`config.mk`:
```
export PLATFORM = asap7
export DESIGN_NAME = pe_out_zero_filter
export DESIGN_NICKNAME = d
export VERILOG_FILES = /design/src/rtl/sparse_stream_pkg.sv /design/src/rtl/stream_fifo2.sv /design/src/rtl/pe_out_zero_filter.sv
export SDC_FILE = /design/constraint.sdc
export NUM_CORES = 1
export LEC_CHECK = 0
export BUFFER_PORTS_ARGS = -buffer_cell BUFx2_ASAP7_75t_R
export CAP_MARGIN = 40
export CORE_ASPECT_RATIO = 1.1
export CORE_UTILIZATION = 30
export CORNER = BC
export CTS_CLUSTER_DIAMETER = 5
export DETAILED_ROUTE_END_ITERATION = 7
export GPL_ROUTABILITY_DRIVEN = 0
export HOLD_SLACK_MARGIN = 6.0
export SETUP_SLACK_MARGIN = 2.0
export SYNTH_ARGS = -nofsm -noshare
export SYNTH_HDL_FRONTEND = slang
export SYNTH_HIERARCHICAL = 1
export SYNTH_MINIMUM_KEEP_SIZE = 0
export SYNTH_SLANG_ARGS = --single-unit
```
`constraint.sdc`:
```
# times in ps, capacitances in fF
create_clock -name clk -period 790 [get_ports clk]
set_input_delay 39.5 -clock clk [delete_from_list [all_inputs] [get_ports clk]]
set_output_delay 39.5 -clock clk [all_outputs]
set_load 2 [all_outputs]
```
`src/rtl/sparse_stream_pkg.sv`:
```
// Shared definitions for the sparse PE result stream: word layout, token
// classification helpers and the zero-filter state encoding.
package sparse_stream_pkg;

    localparam int unsigned STREAM_W = 17;
    localparam int unsigned CTRL_BIT = 16;
    localparam logic [STREAM_W-1:0] DONE_TOKEN = 17'h10100;

    typedef enum logic [1:0] {
        IDLE   = 2'd0,
        STREAM = 2'd1,
        DRAIN  = 2'd2,
        DONE   = 2'd3
    } zf_state_t;

    function automatic logic is_ctrl(input logic [STREAM_W-1:0] w);
        return w[CTRL_BIT];
    endfunction

    function automatic logic is_done(input logic [STREAM_W-1:0] w);
        return w == DONE_TOKEN;
    endfunction

    // A zero value is a data word (flag clear) whose payload is all zeros.
    function automatic logic is_zero_val(input logic [STREAM_W-1:0] w);
        return !w[CTRL_BIT] && (w[CTRL_BIT-1:0] == '0);
    endfunction

endpackage

```
`src/rtl/stream_fifo2.sv`:
```
// Two-entry shift FIFO; entry 0 is always the head and vacated entries are
// cleared so the head reads zero when the FIFO is empty.
module stream_fifo2 #(
    parameter int unsigned WIDTH = 17
) (
    input  logic             clk,
    input  logic             rst_n,
    input  logic             clear,
    input  logic             push,
    input  logic             pop,
    input  logic [WIDTH-1:0] din,
    output logic [WIDTH-1:0] head,
    output logic [1:0]       count
);

    logic [WIDTH-1:0] e0_q, e0_d;
    logic [WIDTH-1:0] e1_q, e1_d;
    logic [1:0]       cnt_q, cnt_d;
    logic             push_ok;
    logic             pop_ok;

    always_comb begin
        pop_ok  = pop && (cnt_q != 2'd0);
        push_ok = push && ((cnt_q != 2'd2) || pop_ok);
        e0_d    = e0_q;
        e1_d    = e1_q;
        cnt_d   = cnt_q;
        if (clear) begin
            e0_d  = '0;
            e1_d  = '0;
            cnt_d = 2'd0;
        end else begin
            case (cnt_q)
                2'd0: begin
                    if (push_ok) begin
                        e0_d  = din;
                        cnt_d = 2'd1;
                    end
                end
                2'd1: begin
                    if (push_ok && pop_ok) begin
                        e0_d = din;
                    end else if (push_ok) begin
                        e1_d  = din;
                        cnt_d = 2'd2;
                    end else if (pop_ok) begin
                        e0_d  = '0;
                        cnt_d = 2'd0;
                    end
                end
                2'd2: begin
                    if (pop_ok) begin
                        e0_d = e1_q;
                        if (push_ok) begin
                            e1_d = din;
                        end else begin
                            e1_d  = '0;
                            cnt_d = 2'd1;
                        end
                    end
                end
                default: begin
                    e0_d  = '0;
                    e1_d  = '0;
                    cnt_d = 2'd0;
                end
            endcase
        end
    end

    always_ff @(posedge clk or negedge rst_n) begin
        if (!rst_n) begin
            e0_q  <= '0;
            e1_q  <= '0;
            cnt_q <= 2'd0;
        end else begin
            e0_q  <= e0_d;
            e1_q  <= e1_d;
            cnt_q <= cnt_d;
        end
    end

    assign head  = e0_q;
    assign count = cnt_q;

endmodule

```
`src/rtl/pe_out_zero_filter.sv`:
```
// Filters explicit zero values out of the PE result stream, passes tokens
// untouched, counts dropped/forwarded values and freezes after the done token.
module pe_out_zero_filter
    import sparse_stream_pkg::*;
#(
    parameter int unsigned DATA_W = 17,
    parameter int unsigned CNT_W  = 16
) (
    input  logic              clk,
    input  logic              rst_n,
    input  logic              clk_en,
    input  logic              flush,
    input  logic              tile_en,
    input  logic              drop_zero_en,
    input  logic [DATA_W-1:0] in_data,
    input  logic              in_valid,
    output logic              in_ready,
    output logic [DATA_W-1:0] out_data,
    output logic              out_valid,
    input  logic              out_ready,
    output logic [CNT_W-1:0]  dropped_count,
    output logic [CNT_W-1:0]  passed_count,
    output logic              done
);

    zf_state_t         state_q, state_d;
    logic [CNT_W-1:0]  dropped_q, dropped_d;
    logic [CNT_W-1:0]  passed_q, passed_d;
    logic [DATA_W-1:0] fifo_head;
    logic [1:0]        fifo_count;
    logic [STREAM_W-1:0] in_w;
    logic [STREAM_W-1:0] head_w;
    logic              accepting;
    logic              in_fire;
    logic              drop_hit;
    logic              push;
    logic              pop;
    logic              fifo_clear;

    assign in_w      = STREAM_W'(in_data);
    assign head_w    = STREAM_W'(fifo_head);
    assign accepting = (state_q == IDLE) || (state_q == STREAM);

    assign in_ready  = tile_en && clk_en && accepting && (fifo_count < 2'd2);
    assign out_valid = tile_en && (fifo_count != 2'd0);
    assign out_data  = fifo_head;

    assign in_fire    = in_valid && in_ready;
    assign drop_hit   = drop_zero_en && is_zero_val(in_w);
    assign fifo_clear = flush && clk_en;
    assign push       = in_fire && !drop_hit && !flush;
    assign pop        = out_valid && out_ready && clk_en && !flush;

    stream_fifo2 #(
        .WIDTH (DATA_W)
    ) u_fifo (
        .clk   (clk),
        .rst_n (rst_n),
        .clear (fifo_clear),
        .push  (push),
        .pop   (pop),
        .din   (in_data),
        .head  (fifo_head),
        .count (fifo_count)
    );

    // State and saturating counters; flush wins over any transfer.
    always_comb begin
        state_d   = state_q;
        dropped_d = dropped_q;
        passed_d  = passed_q;
        if (flush) begin
            state_d   = IDLE;
            dropped_d = '0;
            passed_d  = '0;
        end else begin
            case (state_q)
                IDLE, STREAM: begin
                    if (in_fire) begin
                        state_d = is_done(in_w) ? DRAIN : STREAM;
                    end
                end
                DRAIN: begin
                    if (pop && is_done(head_w)) begin
                        state_d = DONE;
                    end
                end
                DONE:    state_d = DONE;
                default: state_d = IDLE;
            endcase
            if (in_fire && drop_hit && (dropped_q != '1)) begin
                dropped_d = dropped_q + CNT_W'(1);
            end
            if (push && !is_ctrl(in_w) && (passed_q != '1)) begin
                passed_d = passed_q + CNT_W'(1);
            end
        end
    end

    always_ff @(posedge clk or negedge rst_n) begin
        if (!rst_n) begin
            state_q   <= IDLE;
            dropped_q <= '0;
            passed_q  <= '0;
        end else if (clk_en) begin
            state_q   <= state_d;
            dropped_q <= dropped_d;
            passed_q  <= passed_d;
        end
    end

    assign dropped_count = dropped_q;
    assign passed_count  = passed_q;
    assign done          = (state_q == DONE);

endmodule

```
### After elaboration in Yosys (flattened, before gate mapping)

Index checks and enable logic that the tools add are counted.

| storage, ports and cells | value |
|---|---|
| register bits after elaboration | 70 |
| input port bits | 25 |
| output and inout bits | 52 |

| cells by class | value |
|---|---|
| add/sub/neg operators | 2 |
| magnitude comparators | 1 |
| equality and inequality tests | 21 |
| multiplexer cells | 29 |
| reductions and logical operators | 39 |

Operators by type and width:

| kind | number |
|---|---|
| $mux W17 | 10 |
| $pmux W17 S3 | 2 |
| $mux W16 | 4 |
| $eq A17 B17 Y1 const B | 2 |
| $add A16 B1 Y16 const B | 2 |
| $ne A16 B16 Y1 const B | 2 |
| $mux W2 | 11 |
| $logic_and A1 B1 Y1 | 21 |
| $logic_not A16 Y1 | 1 |
| $ne A3 B3 Y1 const B | 4 |
| $pmux W2 S3 | 2 |
| $ne A3 B2 Y1 const B | 3 |
| $ne A4 B2 Y1 const B | 2 |
| $reduce_and A4 Y1 | 2 |
| $eq A2 B2 Y1 const B | 3 |
| $reduce_bool A2 Y1 | 3 |
| $reduce_and A5 Y1 | 1 |
| $eq A2 B1 Y1 const B | 2 |
| $logic_not A2 Y1 | 2 |
| $ne A2 B2 Y1 const B | 2 |
| $ne A4 B4 Y1 const B | 1 |
| $reduce_and A2 Y1 | 2 |
| $logic_not A1 Y1 | 3 |
| $reduce_and A3 Y1 | 1 |
| 3 further kinds | 4 |

### Longest topological paths before layout

| logic depth | value |
|---|---|
| depth after elaboration | 12 |
| gate-level depth with buffers | 14 |
| depth with buffers taken out | 9 |

### Modules after synthesis

Netlist, hierarchy kept.

Modules (own cells, without submodules):

| module | instances | cells an instance | area each (um2) |
|---|---|---|---|
| stream_fifo2 | 1 | 221 | 35.561 |
| pe_out_zero_filter | 1 | 271 | 34.263 |

### Worst setup path after synthesis

Ideal clock, no wire load.

| path | value |
|---|---|
| path kind | input-to-reg |
| from | input port in_data[13] |
| to | register u_fifo.e0_q[0] (netlist: u_fifo/head[0]) |
| library setup time | 15.0 ps |
| arrival | 262.9 ps |
| required time | 775.0 ps |
| setup slack | 512.1 ps |
| cell stages on the path | 11 |
| buffers on the path | 3 |
| cells stage by stage | OR4x1 -> OR5x1 -> OR3x2 -> AND2x2 -> BUFx6f -> AND2x4 -> AO211x2 -> BUFx6f -> BUFx5 -> AO211x2 -> OAI21x1 |

| between the ends | value |
|---|---|
| longest elaborated chain between the ends | 11 |
| elaborated cells on any way between the ends | 15 |
| classes of those cells | eq/ne: 3; mux: 3; reduce/logical: 9 |

Ends and longest elaborated chain:

| item | RTL line | text |
|---|---|---|
| start: declaration | pe_out_zero_filter.sv:15 | `input logic [DATA_W-1:0] in_data,` |
| $logic_not A16 Y1 (*) | sparse_stream_pkg.sv:26 | `return !w[CTRL_BIT] && (w[CTRL_BIT-1:0] == '0);` |
| $logic_and A1 B1 Y1 (*) | sparse_stream_pkg.sv:26 |  |
| $logic_and A1 B1 Y1 (*) | pe_out_zero_filter.sv:49 | `assign drop_hit = drop_zero_en && is_zero_val(in_w);` |
| $logic_not A1 Y1 (*) | pe_out_zero_filter.sv:51 | `assign push = in_fire && !drop_hit && !flush;` |
| $logic_and A1 B1 Y1 (*) (2 in series) | pe_out_zero_filter.sv:51 |  |
| net push | pe_out_zero_filter.sv:36 | `logic push;` |
| $logic_and A1 B1 Y1 (*) | stream_fifo2.sv:24 | `push_ok = push && ((cnt_q != 2'd2) \|\| pop_ok);` |
| $logic_and A1 B1 Y1 | stream_fifo2.sv:41 | `if (push_ok && pop_ok) begin` |
| $mux W17 | stream_fifo2.sv:41 |  |
| $pmux W17 S3 | stream_fifo2.sv:33 | `case (cnt_q)` |
| $mux W17 | stream_fifo2.sv:28 | `if (clear) begin` |
| end signal: assignment | stream_fifo2.sv:73 | `e0_q <= '0;` |
| end signal: assignment | stream_fifo2.sv:77 | `e0_q <= e0_d;` |
| end: declaration | stream_fifo2.sv:16 | `logic [WIDTH-1:0] e0_q, e0_d;` |

Mark *: on every way through the listed nets, which the timed path passes. The rest lies on a longest branch.
A chain may end at the register's enable or synchronous reset.

### Final worst setup path

| path | value |
|---|---|
| from | register u_fifo.cnt_q[1] (netlist: u_fifo/count[1]) |
| to | register u_fifo.e0_q[13] (netlist: u_fifo/head[13]) |

| between the ends | value |
|---|---|
| elaborated cells on any way between the ends | 26 |
| classes of those cells | order compare: 1; eq/ne: 7; mux: 3; reduce/logical: 15 |

RTL lines:

| item | RTL line | text |
|---|---|---|
| start: declaration | stream_fifo2.sv:18 | `logic [1:0] cnt_q, cnt_d;` |
| start signal: assignment | stream_fifo2.sv:79 | `cnt_q <= cnt_d;` |
| $lt A2 B2 Y1 (*) | pe_out_zero_filter.sv:44 | `assign in_ready = tile_en && clk_en && accepting && (fifo_count < 2'd2);` |
| $logic_and A1 B1 Y1 (*) | pe_out_zero_filter.sv:44 |  |
| $logic_and A1 B1 Y1 (*) | pe_out_zero_filter.sv:48 | `assign in_fire = in_valid && in_ready;` |
| $logic_and A1 B1 Y1 (*) (2 in series) | pe_out_zero_filter.sv:51 |  |
| net push | pe_out_zero_filter.sv:36 |  |
| $logic_and A1 B1 Y1 (*) | stream_fifo2.sv:24 |  |
| $logic_and A1 B1 Y1 | stream_fifo2.sv:41 |  |
| $mux W17 | stream_fifo2.sv:41 |  |
| $pmux W17 S3 | stream_fifo2.sv:33 |  |
| $mux W17 | stream_fifo2.sv:28 |  |

Marked as above.

==> flow_summary.toml <==
[global_route]
grt_max_degree = 38
grt_pass1_vias = 4911
grt_usage_pct = 6.57
grt-ovfl-total = 0
grt_pass1_wl_um = 2500

[sta]
skew_ps = 3.21
setup_tns_ps = 0
max_clock_freq_mhz = 2830
fin_crit_ps = 353
timing.final.hold_violations = 0
setup_viol = 0
max-slew-margin-rel_pct = 53.1
final_max_slew_viol_count = 0
fin_crit_sh_pct = 44.7
worst_slew_pin_slew_ps = 150
rsz0062_at_grt = "no"
whs_ps = 10.1

[routing]
m4WireLength_um = 130
vias_per_cell = 6.90
wl_m3_um = 818
drtAntennaViolNets = 0
vias = 5240
wl_um = 1620
first_pass_iters = 4
routedWlPerCell_um = 2.13
drt_iter0_drc = 182
top_layer = "M5"
m2_length_um = 619
drc = 0

[synthesis]
yosysWarningCount = 33
synth_most_common_cell = "INVx1"
syn_area_um2 = 69.8
netlist.area_leader.share_pct = 38.0
synth_cells = 492
ys_seq_area_share_pct = 38.0
yosysUniqueCellTypes = 40
synth_common_cells = "INVx1, DFFASRHQNx1, OA211x2"
syn_avg_cell_area_um2 = 0.142
synth_ff_type = "DFFASRHQNx1"
yosys.area.top_type = "DFFASRHQNx1"
synth_area_leaders = "DFFASRHQNx1, INVx1, AO211x2, AO31x2, OA211x2"
synthArstFlopShare_pct = 100
synth_seq_cells = 70

[status]
outcome = "finished, final reports clean"

[setup_path]
r2r_cells = 10
crit_type = "flop to flop"
worstSetupEndpointType = "flop"
rrSetupSlack_ps = 437
cp-start-kind = "flop"
required_ps = 825
reg2reg_from = "u_fifo/count[1]"
r2r_end = "u_fifo/head[13]"
critical_path_arrival_ps = 388
cp_max_fo = 18

[cts]
clk_latency_ps = 48
clkSlewWorstSetupHoldPaths_ps = 19
cts_root_buffer = "BUFx4"
cts_setup_buffers = 0
cts_max_level = 3
postCtsHoldBufs = 19
cts_tree = "built"
cts-resized-gates = 0
cts_buffers = 9
clkSinkCount = 70
clockBufferDepth = 2

[finish]
final_util_pct = 36.4
drive_gt1_share_pct = 35.3
n_antenna_cell = 0
fin_cells = 759
area.growth.synth_to_final_pct = 18.3
finalNetCount = 663

[floorplan]
dieWidth_um = 16.5
die_height_um = 18.0
io_pins = 77
start_util_pct = 30.8
row_count = 58
die_area_um2 = 298
core_um2 = 227

[place]
portBuffers = 76
dpl.hpwl_um = 1220
dp_cells = 724

[pwr]
p_total_uw = 328
vdd_drop_max_v = 0.00114
p_per_area_nw_per_um2 = 3980
p_leak_nw = 37.4

[run]
max_cap_violations = 0

[hold_path]
hold_class = "input pin to asynchronous set/reset pin"
## stage by stage
step | area (um^2) | worst slack, ps
after detailed placement | 79.3 | 418
after CTS | 82.6 | 438
after floorplan | 72.8 | 512
after global placement | 78.3 | 408
after global routing | 82.6 | 423
final | 82.6 | 437
## power breakdown
part           switching, mW  internal [mW]  total [mW]
clock network         0.0557         0.0394      0.0952
logic                 0.0591         0.0474       0.106
registers             0.0164          0.110       0.127
## registers in the layout, indices dropped and copies added, names as in the netlist
signal / cells
u_fifo/e1_q: 17
dropped_count: 16
state_q: 2
u_fifo/head: 17
u_fifo/count: 2
passed_count: 16
## per-layer routing
metal	vias up	track usage [%]
M1	1950	-
M2	2922	14.8
M3	311	13.5
M4	57	1.76
M5	0	1.99
M6	0	0
M7	-	0
## cells by family after synthesis
kind of cell	synth area share, %
AOI/OAI and AO/OA	31.2
and+or+nand+nor	19.2
buffers and inverters	11.5
DFF	38.0
other	0.125
## worst max-delay path by stage
stage	startpoint	endpoint	slack [ps]	cells after the start
floorplan	in_data[13]	u_fifo/head[0]	512	11
global placement	flush	u_fifo/e1_q[11]	408	6
detailed placement	flush	u_fifo/head[0]	418	7
CTS	u_fifo/count[1]	u_fifo/head[13]	438	10
global route	u_fifo/count[1]	u_fifo/head[13]	423	10
finish	u_fifo/count[1]	u_fifo/head[13]	437	10
## worst max-delay path, cell delays in order (launching register included)
cell and delay, ps:
DFFASRHQNx1 68, INVx6 13, INVx1 11, AND5x1 38
AND2x2 23, AND2x2 29, AND2x4 19, AO211x2 42
AOI21x1 44, BUFx6f 30, OAI21x1 12
## layout by cell type, fill, tap and decap left out, types with 2 or more instances in the layout
master / netlist / layout
AND2x2: 7 / 7
AND3x1: 14 / 14
AND4x1: 12 / 12
AND5x1: 5 / 5
AO211x2: 18 / 18
AO21x1: 15 / 15
AO221x1: 5 / 5
AO31x2: 17 / 17
AO32x1: 2 / 2
AOI211x1: 2 / 2
AOI21x1: 8 / 8
BUFx16f: 0 / 2
BUFx2: 15 / 96
BUFx4: 1 / 9
DFFASRHQNx1: 70 / 70
INVx1: 98 / 98
INVx5: 1 / 4
NAND2x1: 6 / 6
NAND2x2: 2 / 2
NAND3x1: 2 / 2
NOR2x1: 26 / 26
NOR3x1: 5 / 5
OA211x2: 28 / 28
OA21x2: 11 / 11
OA22x2: 17 / 17
OAI21x1: 26 / 26
OR2x2: 7 / 7
OR3x1: 27 / 27
OR4x1: 17 / 17
OR5x1: 5 / 5
TIEHIx1: 2 / 70
## cell type report
cell class                      instances  area, um^2
Multi-Input combinational cell        287        35.2
Tie cell                               70        3.06
Clock inverter                          5       0.700
Fill cell                            1087         144
Clock buffer                           11        1.17
Tap cell                              116        3.38
Inverter                              101        4.59
Sequential cell                        70        26.5
Timing Repair Buffer                   99        7.98
No activity file was read; power rests on OpenSTA's default activity.
